==> src/rtl/upsample_pkg.sv <==
// Shared definitions for the zero-stuffing upsampler: FSM encoding and ratio-port width.
// Latency: n/a (types and constant functions only).
// Backpressure: n/a.
package upsample_pkg;

    typedef enum logic [1:0] {
        ST_IDLE  = 2'd0,
        ST_ALIGN = 2'd1,
        ST_RUN   = 2'd2
    } state_t;

    // Width needed to hold every ratio value 0..max_ratio.
    function automatic int f_ratio_w(input int max_ratio);
        return $clog2(max_ratio + 1);
    endfunction

endpackage

==> src/rtl/upsample_ctrl_buf.sv <==
// One-entry valid/ready input buffer for the upsampler.
// Latency: one cycle from accepted input to o_full/o_data.
// Backpressure: o_ready low when full unless the entry is being consumed this cycle.
module upsample_ctrl_buf #(
    parameter int gp_data_width = 8
) (
    input  logic                     i_clk,
    input  logic                     i_rst_an,
    input  logic                     i_ena,
    input  logic                     i_valid,
    input  logic [gp_data_width-1:0] i_data,
    output logic                     o_ready,
    input  logic                     i_consume,
    output logic                     o_full,
    output logic [gp_data_width-1:0] o_data
);

    logic                     full;
    logic [gp_data_width-1:0] data;
    logic                     pop;
    logic                     push;

    // Freeing the entry in the same cycle lets a new sample slide in without a bubble.
    assign pop     = i_ena & i_consume & full;
    assign o_ready = ~full | pop;
    assign push    = i_ena & i_valid & o_ready;

    always_ff @(posedge i_clk or negedge i_rst_an) begin
        if (!i_rst_an) begin
            full <= 1'b0;
            data <= '0;
        end else begin
            if (push) begin
                data <= i_data;
                full <= 1'b1;
            end else if (pop) begin
                full <= 1'b0;
            end
        end
    end

    assign o_full = full;
    assign o_data = data;

endmodule

==> src/rtl/upsample_ctrl.sv <==
// Zero-stuffing upsampler controller: emits R_eff high-rate slots per input sample; UPSAMPLE_CTRL_ZOH_EN selects zero-order hold fill.
// Latency: outputs registered, one i_ena cycle after each slot decision.
// Backpressure: none on the output side; input throttled via o_ready from the one-entry buffer.
module upsample_ctrl import upsample_pkg::*; #(
    parameter  int gp_data_width = 8,
    parameter  int gp_max_ratio  = 16,
    localparam int c_ratio_w     = f_ratio_w(gp_max_ratio)
) (
    input  logic                     i_clk,
    input  logic                     i_rst_an,
    input  logic                     i_ena,
    input  logic                     i_start,
    input  logic                     i_stop,
    input  logic [c_ratio_w-1:0]     i_ratio,
    input  logic [c_ratio_w-1:0]     i_phase,
    input  logic                     i_valid,
    input  logic [gp_data_width-1:0] i_data,
    output logic                     o_ready,
    output logic                     o_valid,
    output logic [gp_data_width-1:0] o_data,
    output logic                     o_load,
    output logic                     o_frame,
    output logic                     o_underrun
);

    function automatic logic [c_ratio_w-1:0] f_eff(input logic [c_ratio_w-1:0] r);
        if (r == '0)
            return c_ratio_w'(1);
        if (int'(r) > gp_max_ratio)
            return c_ratio_w'(gp_max_ratio);
        return r;
    endfunction

    state_t                   state;
    logic [c_ratio_w-1:0]     r_eff;
    logic [c_ratio_w-1:0]     slot_cnt;
    logic [c_ratio_w-1:0]     align_cnt;
    logic                     stop_pend;

    logic                     buf_full;
    logic [gp_data_width-1:0] buf_data;
    logic                     load_slot;
    logic                     last_slot;
    logic [c_ratio_w-1:0]     ratio_next;
    logic [c_ratio_w-1:0]     phase_next;
    logic [gp_data_width-1:0] fill;

    assign ratio_next = f_eff(i_ratio);
    assign phase_next = i_phase % ratio_next;
    assign load_slot  = (state == ST_RUN) && (slot_cnt == '0);
    assign last_slot  = (slot_cnt == r_eff - c_ratio_w'(1));

    upsample_ctrl_buf #(
        .gp_data_width (gp_data_width)
    ) u_buf (
        .i_clk     (i_clk),
        .i_rst_an  (i_rst_an),
        .i_ena     (i_ena),
        .i_valid   (i_valid),
        .i_data    (i_data),
        .o_ready   (o_ready),
        .i_consume (load_slot),
        .o_full    (buf_full),
        .o_data    (buf_data)
    );

`ifdef UPSAMPLE_CTRL_ZOH_EN
    logic [gp_data_width-1:0] hold_q;

    always_ff @(posedge i_clk or negedge i_rst_an) begin
        if (!i_rst_an)
            hold_q <= '0;
        else if (i_ena && load_slot && buf_full)
            hold_q <= buf_data;
    end

    assign fill = hold_q;
`else
    assign fill = '0;
`endif

    always_ff @(posedge i_clk or negedge i_rst_an) begin
        if (!i_rst_an) begin
            state      <= ST_IDLE;
            r_eff      <= c_ratio_w'(1);
            slot_cnt   <= '0;
            align_cnt  <= '0;
            stop_pend  <= 1'b0;
            o_valid    <= 1'b0;
            o_data     <= '0;
            o_load     <= 1'b0;
            o_frame    <= 1'b0;
            o_underrun <= 1'b0;
        end else if (i_ena) begin
            o_load  <= 1'b0;
            o_frame <= 1'b0;
            case (state)
                ST_IDLE: begin
                    o_valid   <= 1'b0;
                    o_data    <= '0;
                    stop_pend <= 1'b0;
                    // A simultaneous stop keeps the block parked.
                    if (i_start && !i_stop) begin
                        r_eff      <= ratio_next;
                        slot_cnt   <= '0;
                        o_underrun <= 1'b0;
                        if (phase_next == '0) begin
                            state <= ST_RUN;
                        end else begin
                            align_cnt <= phase_next;
                            state     <= ST_ALIGN;
                        end
                    end
                end
                ST_ALIGN: begin
                    if (i_stop) begin
                        state   <= ST_IDLE;
                        o_valid <= 1'b0;
                        o_data  <= '0;
                    end else begin
                        o_valid   <= 1'b1;
                        o_data    <= fill;
                        align_cnt <= align_cnt - c_ratio_w'(1);
                        if (align_cnt == c_ratio_w'(1)) begin
                            state    <= ST_RUN;
                            slot_cnt <= '0;
                        end
                    end
                end
                ST_RUN: begin
                    o_valid <= 1'b1;
                    if (load_slot) begin
                        o_load  <= 1'b1;
                        o_frame <= 1'b1;
                        if (buf_full) begin
                            o_data <= buf_data;
                        end else begin
                            o_data     <= fill;
                            o_underrun <= 1'b1;
                        end
                    end else begin
                        o_data <= fill;
                    end
                    // Ratio changes and stop requests only land on frame boundaries.
                    if (last_slot) begin
                        slot_cnt <= '0;
                        r_eff    <= ratio_next;
                        if (stop_pend || i_stop) begin
                            state     <= ST_IDLE;
                            stop_pend <= 1'b0;
                        end
                    end else begin
                        slot_cnt <= slot_cnt + c_ratio_w'(1);
                        if (i_stop)
                            stop_pend <= 1'b1;
                    end
                end
                default: state <= ST_IDLE;
            endcase
        end
    end

endmodule

==> config.mk <==
export PLATFORM = asap7
export DESIGN_NAME = upsample_ctrl
export DESIGN_NICKNAME = d
export VERILOG_FILES = /design/src/rtl/upsample_pkg.sv /design/src/rtl/upsample_ctrl_buf.sv /design/src/rtl/upsample_ctrl.sv
export SDC_FILE = /design/constraint.sdc
export NUM_CORES = 1
export LEC_CHECK = 0
export BUFFER_PORTS_ARGS = -buffer_cell BUFx2_ASAP7_75t_R
export CAP_MARGIN = 15
export CORE_ASPECT_RATIO = 1.25
export CORE_MARGIN = 1
export CORE_UTILIZATION = 30
export CORNER = TC
export DETAILED_ROUTE_END_ITERATION = 6
export PLACE_DENSITY = 0.56
export SLEW_MARGIN = 30
export SYNTH_ARGS = -nofsm -noshare
export SYNTH_HDL_FRONTEND = slang
export SYNTH_HIERARCHICAL = 1
export SYNTH_MINIMUM_KEEP_SIZE = 0
export SYNTH_SLANG_ARGS = --single-unit
==> constraint.sdc <==
# times in ps, capacitances in fF
create_clock -name i_clk -period 590 [get_ports i_clk]
set_input_delay 88.5 -clock i_clk [delete_from_list [all_inputs] [get_ports i_clk]]
set_output_delay 88.5 -clock i_clk [all_outputs]
set_load 2 [all_outputs]
After elaboration in Yosys (flattened, before gate mapping)
Index checks and enable logic that the tools add are counted.

storage, ports and cells
  register bits after elaboration = 38
  input port bits = 24
  output and inout bits = 13
  word-level logic and storage cells = 102

operators by class
  $add $sub $neg = 3
  divide/modulo/power cells = 1
  magnitude comparators = 1
  equality and inequality tests = 15
  muxes and demuxes = 43
  bitwise gates (word level) = 6
  reduce and logical (&&, ||, !) cells = 22

operators with widths
  cell                 number
  $mux 5               13
  $pmux 5 s2           2
  $reduce_and 5->1     4
  $mux 8               2
  $pmux 8 s2           1
  $logic_not 5->1      3
  $pmux 5 s3           1
  $mux 1               14
  $mux 2               6
  $ne 2x2->1 const B   6
  $sub 5x1->5 const B  2
  $reduce_and 4->1     2
  $reduce_bool 2->1    4
  $ne 3x3->1 const B   2
  $pmux 2 s3           1
  $add 5x1->5 const B  1
  $eq 5x1->1 const B   1
  $eq 5x5->1           1
  $gt 5x5->1 const B   1
  $mod 5x5->5          1
  $and 1x1->1          4
  $ne 2x1->1 const B   2
  $pmux 1 s2           2
  $reduce_and 2->1     2
  12 further kinds     13

Logic depth before layout (Yosys ltp)
Gate-level depths: netlist (run 1).

  depth in word-level cells = 10
  mapped depth = 19
  mapped depth without buffers = 17

Cells and area by module
Netlist (run 1), hierarchy kept.

modules (own cells, without submodules)
  module             instances  cells each  area an instance (µm²)
  upsample_ctrl      1          282         36.056
  upsample_ctrl_buf  1          41          6.080

Worst setup path before layout (run 1)
Ideal clock, no wire load.

  path type = in2reg
  from = input port i_ratio[4]
  to = register state[1]
  setup time = 27.1 ps
  arrival time = 633.3 ps
  required time = 562.9 ps
  path slack = -70.5 ps
  stages = 18
  path buffers = 2
  path through = BUFx6f OR3x1 OR4x1 OA211x2 BUFx6f NOR2x1 XNOR2x2 FAx1 XNOR2x2 XOR2x2 OR4x1 OA211x2 AOI211x1 OA211x2 XOR2x1 NAND3x2 OA211x2 AOI211x1

on the way
  cells in the longest elaborated chain, start to end = 10

ends and longest elaborated chain
  element                 line                  RTL
  start: declaration      upsample_ctrl.sv:14   input logic [c_ratio_w-1:0] i_ratio,
  $gt 5x5->1              upsample_ctrl.sv:29   if (int'(r) > gp_max_ratio)
  $mux 1 (2 in series)    upsample_ctrl.sv:29
  $mux 5                  upsample_ctrl.sv:31   return r;
  $mux 5 *                upsample_ctrl.sv:29
  $mod 5x5->5 *           upsample_ctrl.sv:49   assign phase_next = i_phase % ratio_next;
  $logic_not 5->1 *       upsample_ctrl.sv:107  if (phase_next == '0) begin
  $mux 2 *                upsample_ctrl.sv:107
  $mux 2 *                upsample_ctrl.sv:103  if (i_start && !i_stop) begin
  $pmux 2 s3 *            upsample_ctrl.sv:97   case (state)
  end signal: assignment  upsample_ctrl.sv:108  state <= ST_RUN;
  end signal: assignment  upsample_ctrl.sv:111  state <= ST_ALIGN;
  end signal: assignment  upsample_ctrl.sv:117  state <= ST_IDLE;
  end: declaration        upsample_ctrl.sv:34   state_t state;

Mark *: on every way between the ends. The rest lies on a longest branch, timed or not. The select of a mux whose other input is x is not followed.
A chain may end at the register's enable or synchronous reset.

Worst setup path in the final report (run 1)
  from = input port i_ratio[0]
  to = register align_cnt[3]

on the way
  cells in the longest elaborated chain, start to end = 9

ends and longest elaborated chain
  element                                                                 line                  RTL
  $gt 5x5->1                                                              upsample_ctrl.sv:29
  $mux 1 (2 in series)                                                    upsample_ctrl.sv:29
  $mux 5                                                                  upsample_ctrl.sv:31
  $mux 5 *                                                                upsample_ctrl.sv:29
  $mod 5x5->5 *                                                           upsample_ctrl.sv:49
  $logic_not 5->1 / $mux 5 (equally long branches)                        upsample_ctrl.sv:107
  $ne 2x2->1 (no source line) / $mux 5 (equally long branches)            --
  $reduce_and 5->1 (no source line) / $pmux 5 s2 (equally long branches)  --
  end signal: assignment                                                  upsample_ctrl.sv:110  align_cnt <= phase_next;
  end signal: assignment                                                  upsample_ctrl.sv:123  align_cnt <= align_cnt - c_ratio_w'(1);
  end: declaration                                                        upsample_ctrl.sv:37   logic [c_ratio_w-1:0] align_cnt;

Marks and branches as above.

==> impl_metrics.yaml, run 1 <==
critical_path:
  worstSetupPathType: "in -> reg"
  worstReg2RegEnd: "r_eff[3]"
  arrival_ps: 628
  crit_fanout: 8
  path_buf_inv: 1
  critical-path-top-delay-family: "compound AO/OA/AOI/OAI gates"
  cp.required_ps: 630
  start_kind: "input port"
  crit_slowest_cell: "XNOR2x2"
  end_kind: "flop"
  r2r_start: "slot_cnt[1]"
  cp_cell_sequence: "BUFx2 > AND2x4 > OA211x2 > AO22x2 > OA211x2 > NOR2x2 > XNOR2x2 > FAx1 > XNOR2x2 > XOR2x2 > OR4x1 > OA211x2 > AOI211x1 > OA21x2 > XNOR2x2 > NAND3x2 > AND3x1 > OA22x2"
  r2r_cells: 9
  max_stage_delay_ps: 41
  timing.reg2reg.setup_slack_ps: 208
final_layout:
  layoutNonFillerInstCount: 523
  n_antenna_cell: 0
  final-seq-area_um2: 14.4
  fin_area_um2: 52.6
  final_util: 0.385
  area_growth_pct: 24.8
  multi_input_area_um2: 24.2
  fillers: 702
  nets: 452
  drive_above_1_share: 0.354
sta:
  rsz0062_at_grt: "true"
  setup_slack_ps: 1.61
  whs_ps: 48.3
  drv_slew: 0
  final.setup.tns_ps: 0
  post-route-period-util: 0.997
  setup_violations: 0
  finalClockSkew_ps: 3.98
  slew_headroom: 0.462
  max_freq_ghz: 1.70
  period_minus_slack_ps: 588
  final_hold_viol_count: 0
  worst_pin_slew_ps: 172
power:
  power.total_mw: 0.376
  p_leak_nw: 37.2
  peakVddDrop_uv: 2930
  power.density_nw_per_um2: 7150
routing:
  drt_pass1_iterations: 3
  dr.first_iter.drc_count: 62
  wirelength_um: 792
  ant_nets: 0
  viasPerCell: 6.06
  drc: 0
  wl_per_cell_um: 1.51
  via_count: 3167
floorplan:
  io_pins: 37
  die_w_um: 12.6
  rows: 48
  dieArea_um2: 192
  initial_core_util: 0.309
  die_h_um: 15.3
  core_region_area_um2: 136
clock_network:
  cts.htree.levels: 2
  cts_tree: "built"
  postCtsHoldBufs: 0
  clockBufferDepth: 2
  clock-sinks: 38
  cts_made_buffers: 5
  clock_latency_ps: 58
  clockRootBuffer: "BUFx4"
  clk_pin_slew_ps: 25
synthesis:
  async_reset_ff_frac: 1.00
  synth_cell_type_count: 38
  synthTopCellsByCount: "INVx1, DFFASRHQNx1, AO21x1"
  avgSynthCellArea_um2: 0.130
  yosysTopAreaCellShare: 0.342
  ys_ff_latch: 38
  synth-main-ff-cell: "DFFASRHQNx1"
  yosysTopAreaCell: "DFFASRHQNx1"
  syn_area_um2: 42.1
  ys_seq_area_frac: 0.342
  yosysWarningCount: 33
  synth.most_common_cell: "INVx1"
  postSynthCellCount: 323
  synth.area.top_cells: "DFFASRHQNx1, AO21x1, NOR2x1"
min_path:
  hp-start: "i_valid"
  min_to: "u_buf/o_full"
  hp-class: "in -> reg"
  min_delay_path_depth: 3
global_routing:
  overflow: 0
  grt_max_degree: 39
  grt_pass1_wl_um: 1310
  grtUsageTotal: 0.0516
  grt_pass1_vias: 2934
placement:
  placed_cells: 513
  dpl_cell_area_um2: 50.9
  dp_hpwl_um: 628
  gp_congestion: 0.519
  pre_cts_ws_ps: -63.6
  io_buffers: 36
run:
  max-cap-violations: 0
run_status:
  outcome: "completed"
[logic make-up (layout without fill, tap and decap cells)]
family | Yosys count | count (layout) | share of synthesized area
other | 2 | 38 | 0.00208
adder cells (fa/ha/maj) | 2 | 2 | 0.00969
XOR/XNOR | 16 | 16 | 0.0612
AO/OA/AOI/OAI | 101 | 101 | 0.265
flip-flops | 38 | 38 | 0.342
AND/OR/NAND/NOR | 104 | 104 | 0.235
buffers and inverters | 60 | 128 | 0.0844
[registers in the layout (all words and copies together) (netlist names)]
| signal | flops |
|---|---|
| o_underrun | 1 |
| stop_pend | 1 |
| r_eff | 5 |
| o_valid | 1 |
| u_buf/o_data | 8 |
| u_buf/o_full | 1 |
| o_frame | 1 |
| o_data | 8 |
| slot_cnt | 5 |
| state | 2 |
| align_cnt | 5 |
[worst reg2reg max path, stage by stage (launching register included)]
cell and delay, ps:
DFFASRHQNx1 81, XNOR2x2 46, OR3x1 30, OA21x2 18, OR5x1 46, AND3x1 35, OR2x2 34, NOR2x1 43
NOR2x1 22, AO21x1 25
[placed cells by master (no fill, tap or decap), drive strengths merged, types with 5 or more instances in the layout]
| cell type | instances |
|---|---|
| AOI21 | 9 |
| OR3 | 9 |
| XNOR2 | 12 |
| TIEHI | 38 |
| AND5 | 5 |
| NAND2 | 19 |
| DFFASRHQN | 38 |
| AO21 | 36 |
| AO32 | 5 |
| AND2 | 8 |
| AND3 | 14 |
| NOR2 | 25 |
| BUF | 80 |
| NAND3 | 5 |
| OR2 | 13 |
| OA211 | 9 |
| OAI21 | 10 |
| INV | 48 |
| OA21 | 12 |
| AO22 | 10 |
[final cells by class]
| cell class | instances | share of cell area |
|---|---|---|
| Clock buffer | 5 | 0.00971 |
| Clock inverter | 3 | 0.00471 |
| Inverter | 45 | 0.0380 |
| Multi-Input combinational cell | 223 | 0.461 |
| Sequential cell | 38 | 0.274 |
| Tap cell | 96 | 0.0532 |
| Tie cell | 38 | 0.0316 |
| Timing Repair Buffer | 75 | 0.128 |
[per-layer routing]
metal | global-route usage | wire (um) | vias up
M1 | - | - | 1266
M2 | 0.107 | 307 | 1788
M3 | 0.115 | 427 | 103
M4 | 0.0129 | 43 | 10
M5 | 0.0137 | 14 | 0
M6 | 0 | 0 | 0
M7 | 0 | 0 | -
[power breakdown]
part,internal (mW),leakage (nW),total (mW),switching (mW)
Clock,0.0178,0.878,0.0457,0.0279
Combinational,0.107,30.1,0.196,0.0888
Sequential,0.104,6.25,0.134,0.0300
Total,0.229,37.2,0.376,0.147
[what timing repair did]
action | CTS | global route
pin swaps | 18 | 21
setup buffers | 1 | 1
gates resized for setup | 3 | 12
setup endpoints to repair | 2 | 5
[how the worst max path moves through the flow]
stage | slack, ps | start | to | cells after the start
after detailed placement | -64 | i_ratio[4] | align_cnt[0] | 17
after CTS | 0.6 | i_ratio[4] | align_cnt[3] | 17
final | 2 | i_ratio[0] | align_cnt[3] | 18
after floorplan | -57 | i_ratio[4] | state[1] | 18
after global placement | -59 | i_ratio[4] | align_cnt[0] | 17
after global routing | -8 | i_ratio[0] | align_cnt[3] | 18
No activity file was read; power rests on OpenSTA's default activity.
==> inputs of run 2 (changes only) <==
--- a/config.mk
+++ b/config.mk
@@ -11,6 +11,7 @@
 export CORE_MARGIN = 1
 export CORE_UTILIZATION = 30
 export CORNER = TC
+export CTS_BUF_LIST = BUFx8_ASAP7_75t_R
 export DETAILED_ROUTE_END_ITERATION = 6
 export PLACE_DENSITY = 0.56
 export SLEW_MARGIN = 30
==> run 2 against run 1 <==
- the flow now finishes with violations (setup timing)
- register-to-register slack hardly changed
- sequential share of layout area is 0.27 points lower
- global-route usage is 0.065 points higher
==> impl_metrics.yaml, run 2 (same netlist as run 1, synthesis figures left out) <==
final_layout:
  area_growth_pct: 26.0
  layout_common_cells: "INVx1, DFFASRHQNx1, TIEHIx1, BUFx3, AO21x1"
  fillers: 704
  final-seq-area_um2: 14.4
  drive_above_1_share: 0.355
  multi_input_area_um2: 24.2
  final_common_cell: "INVx1"
  n_antenna_cell: 0
  nets: 453
  top_regs: "o_data x8, u_buf/o_data x8"
sta:
  post-route-period-util: 1.00
  final_hold_viol_count: 0
  max_freq_ghz: 1.69
  drv_slew: 0
  slew_headroom: 0.464
  worst_pin_slew_ps: 171
  period_minus_slack_ps: 592
  final.setup.tns_ps: -2.41
  setup_slack_ps: -1.82
  whs_ps: 57.7
  setup_violations: 2
  rsz0062_at_grt: "true"
  finalClockSkew_ps: 2.93
floorplan:
  dieArea_um2: 192
  die_w_um: 12.6
  core_region_area_um2: 136
  die_h_um: 15.3
  rows: 48
  initial_core_util: 0.309
  io_pins: 37
run_status:
  violations: "setup timing"
  outcome: "complete, but fails checks"
global_routing:
  grt_pass1_wl_um: 1320
  grtUsageTotal: 0.0523
  grt_pass1_vias: 2927
  grt_max_degree: 39
  overflow: 0
run:
  max-cap-violations: 0
critical_path:
  crit_fanout: 8
  cp_cell_sequence: "BUFx12f > OR3x1 > OR4x1 > OA211x2 > NOR2x2 > XNOR2x2 > FAx1 > XNOR2x2 > XOR2x2 > OR4x1 > OA211x2 > AOI211x1 > OA21x2 > XNOR2x2 > NAND3x2 > AND3x1 > OA22x2"
  max_stage_delay_ps: 47
  crit_slowest_cell: "OA211x2"
  start_kind: "input port"
  worstSetupPathType: "in -> reg"
  cp_common_cell: "XNOR2x2"
  arrival_ps: 623
  end_kind: "flop"
  cp.required_ps: 621
clock_network:
  clock-sinks: 38
  clock_latency_ps: 49
  cts_tree: "built"
  clk_pin_slew_ps: 17
  cts_made_buffers: 5
  clockRootBuffer: "BUFx8"
  clockBufferDepth: 2
  cts.htree.levels: 2
routing:
  viasPerCell: 6.08
  via_count: 3186
  ant_nets: 0
  dr.first_iter.drc_count: 53
  wirelength_um: 792
  wl_per_cell_um: 1.51
  drc: 0
  drt_pass1_iterations: 3
power:
  peakVddDrop_uv: 2680
  p_leak_nw: 38.1
  power.total_mw: 0.391
  power.density_nw_per_um2: 7370
placement:
  io_buffers: 36
  dp_hpwl_um: 628
  pre_cts_ws_ps: -63.6
  gp_congestion: 0.519
min_path:
  hp-class: "reg -> reg"
## run 2: changes by cell type in the layout (fill, tap and decap cells not counted)
| cell | delta |
|---|---|
| BUFx2 | -1 |
| BUFx4 | -5 |
| BUFx4f | +2 |
| BUFx8 | +5 |
## run 2: metal layers
layer | vias to the layer above | global-route usage | wire length, um
M2 | 1792 | 0.108 | 298
M3 | 116 | 0.116 | 427
M1 | 1268 | - | -
M5 | 0 | 0.0163 | 16
M7 | - | 0 | 0
M6 | 0 | 0 | 0
M4 | 10 | 0.0122 | 50
## run 2: final cells by class
cell class | instances | area share
clock inverters | 3 | 0.00467
inverters | 45 | 0.0376
clock buffers | 5 | 0.0165
repair buffers | 76 | 0.130
well taps | 96 | 0.0527
multi-input cells | 223 | 0.456
flip-flops and latches | 38 | 0.271
tie cells | 38 | 0.0313
## run 2: per-stage QoR
step	cells	util	area, um2
2_1_floorplan	359	-	43.9
3_3_place_gp	513	0.373	50.9
3_5_place_dp	513	0.373	50.9
4_1_cts	522	0.387	52.8
5_1_grt	524	0.389	53.1
6_report	524	0.389	53.1
## run 2: critical path: cells and delay by family
kind	cells	cell delay, ps
buffers and inverters	1	14
XOR/XNOR	4	149
adder cells (fa/ha/maj)	1	24
AO/OA/AOI/OAI	5	168
AND/OR/NAND/NOR	6	177
## run 2: path summary, 6_finish.rpt
check                            start      endpoint  slack, ps  cells past startpoint
setup reg to reg           slot_cnt[1]      r_eff[4]        209                      9
hold / removal              o_underrun    o_underrun         58                      1
hold reg to reg             o_underrun    o_underrun         58                      1
min in group asynchronous     i_rst_an     o_data[6]         66                      1
setup / recovery            i_ratio[3]  align_cnt[3]         -2                     17
max in group asynchronous     i_rst_an      r_eff[0]        446                      1
## run 2: timing repair
action,CTS,global route
setup buffers,1,2
gates cloned,0,0
hold buffers,0,0
gates resized for setup,15,3
pin swaps,24,21
setup endpoints to repair,5,5
## run 2: where the power goes
part	switching, mW	total [mW]	leakage [nW]	internal (mW)
logic	0.0887	0.196	30.4	0.108
registers	0.0301	0.134	6.25	0.104
clock network	0.0292	0.0605	1.48	0.0313
total	0.148	0.391	38.1	0.243
==> inputs of run 3 (changes only) <==
==> constraint.sdc (replaced) <==
# times in ps, capacitances in fF
create_clock -name i_clk -period 590 [get_ports i_clk]
set_input_delay 118 -clock i_clk [delete_from_list [all_inputs] [get_ports i_clk]]
set_output_delay 118 -clock i_clk [all_outputs]
set_load 2 [all_outputs]
==> run 3 against run 2 <==
- the flow still finishes with violations (setup timing)
- via count shrank 5.1%
- non-clock buffer count grew 1
- setup slack lost 36 ps
- largest cell class unchanged
- die area is the same
==> impl_metrics.yaml, run 3 (same netlist as run 1, synthesis figures left out) <==
min_path:
  hp-class: "reg -> reg"
  hp-start: "o_underrun"
  min_to: "o_underrun"
  min_delay_path_depth: 1
routing:
  drt_pass1_iterations: 4
  routed-wl-m3_um: 437
  drt-m2-wl_um: 317
  wl_m4_um: 42
  ant_nets: 0
  wirelength_um: 811
  dr.first_iter.drc_count: 86
  viasPerCell: 5.76
  wl_per_cell_um: 1.54
  via_count: 3025
  drc: 0
run_status:
  violations: "setup timing"
  outcome: "complete, but fails checks"
critical_path:
  arrival_ps: 659
  r2r_cells: 9
  crit_slowest_cell: "OA211x2"
  worstReg2RegEnd: "r_eff[3]"
  end_kind: "flop"
  timing.reg2reg.setup_slack_ps: 210
  start_kind: "input port"
  cp_cell_sequence: "BUFx12f > OR3x1 > OR4x1 > OA211x2 > NOR2x2 > XNOR2x2 > FAx1 > XNOR2x2 > XOR2x2 > OR4x1 > OA211x2 > AOI211x1 > OA21x2 > XNOR2x2 > NAND3x2 > AND3x1 > OA22x2"
  path_buf_inv: 1
  crit_fanout: 8
  worstSetupPathType: "in -> reg"
  critical-path-top-delay-family: "simple AND/OR/NAND/NOR gates"
  cp.required_ps: 621
  max_stage_delay_ps: 47
  cp_common_cell: "XNOR2x2"
  r2r_start: "slot_cnt[1]"
run:
  max-cap-violations: 0
final_layout:
  fillers: 691
  drive_above_1_share: 0.357
  n_antenna_cell: 0
  multi_input_area_um2: 24.2
  top_regs: "o_data x8, u_buf/o_data x8"
  final_common_cell: "INVx1"
  layout_common_cells: "INVx1, DFFASRHQNx1, TIEHIx1, BUFx3, AO21x1"
  final-seq-area_um2: 14.4
  area_growth_pct: 26.1
  nets: 454
  layoutNonFillerInstCount: 525
sta:
  final_hold_viol_count: 0
  finalClockSkew_ps: 3.06
  worst_pin_slew_ps: 179
  final.setup.tns_ps: -197
  setup_slack_ps: -38.1
  slew_headroom: 0.439
  max_freq_ghz: 1.59
  post-route-period-util: 1.06
  rsz0062_at_grt: "true"
  setup_violations: 7
  period_minus_slack_ps: 628
  drv_slew: 0
  whs_ps: 57.9
floorplan:
  initial_core_util: 0.309
  dieArea_um2: 192
  die_h_um: 15.3
  rows: 48
  core_region_area_um2: 136
  die_w_um: 12.6
  io_pins: 37
power:
  power_frac_seq: 0.342
  power.density_nw_per_um2: 7390
  p_sw_frac: 0.380
  p_int_mw: 0.243
  peakVddDrop_uv: 2810
  comb_power_share: 0.502
  p_leak_nw: 38.2
  clock_power_share: 0.156
  p_switching_mw: 0.149
global_routing:
  grt_pass1_vias: 2990
  grt_max_degree: 39
  overflow: 0
  grt_pass1_wl_um: 1380
  grtUsageTotal: 0.0541
clock_network:
  cts_tree: "built"
  clk_pin_slew_ps: 17
  clock-sinks: 38
  clockRootBuffer: "BUFx8"
  cts_made_buffers: 5
  cts.htree.levels: 2
  clock_latency_ps: 49
  clockBufferDepth: 2
placement:
  pre_cts_ws_ps: -94.8
  io_buffers: 36
  placed_cells: 516
  gp_congestion: 0.519
  dp_hpwl_um: 655
-- run 3: cell types whose count changed in the layout (fill, tap and decap cells not counted), sizes merged --
cell / change
BUF: +1
-- run 3: routing by layer --
| layer | global-route usage | vias up | share of wire |
|---|---|---|---|
| M1 | - | 1270 | - |
| M2 | 0.109 | 1669 | 0.39 |
| M3 | 0.124 | 77 | 0.54 |
| M4 | 0.0122 | 9 | 0.052 |
| M5 | 0.0146 | 0 | 0.016 |
| M6 | 0 | 0 | 0 |
| M7 | 0 | - | 0 |
-- run 3: worst max-delay path by stage --
stage,start,to,depth (start not counted)
global placement,i_ratio[4],align_cnt[0],17
floorplan,i_ratio[4],state[1],18
CTS,i_ratio[4],align_cnt[0],17
finish,i_ratio[3],align_cnt[3],17
detailed placement,i_ratio[4],align_cnt[0],17
global route,i_ratio[3],align_cnt[3],17
-- run 3: timing repair --
item	4_1_cts	5_1_grt
hold endpoints to repair	0	0
endpoints found under the setup margin	7	7
setup buffers	0	1
pin swaps	25	9
hold buffers	0	0
resized for setup	14	0
-- run 3: cell type report --
class | count | share of cell area
clock buffers | 5 | 0.0165
well taps | 96 | 0.0527
repair buffers | 77 | 0.131
flip-flops and latches | 38 | 0.271
tie cells | 38 | 0.0313
inverters | 45 | 0.0376
clock inverters | 3 | 0.00467
multi-input cells | 223 | 0.455
-- run 3: power by group through the flow --
stage	logic (mW)	clock network [mW]	registers, mW
6_report	0.197	0.0611	0.134
5_1_grt	0.208	0.0649	0.137
4_1_cts	0.197	0.0620	0.135
3_5_place_dp	0.195	0	0.136
3_3_place_gp	0.193	0	0.136
2_1_floorplan	0.170	0	0.128
-- run 3: per-stage QoR --
step,area [um2],power [mW],utilization
after global placement,51.3,0.329,0.376
after detailed placement,51.3,0.332,0.376
after global routing,53.1,0.410,0.389
after floorplan,43.9,0.298,-
final,53.1,0.393,0.389
after CTS,53.0,0.394,0.388
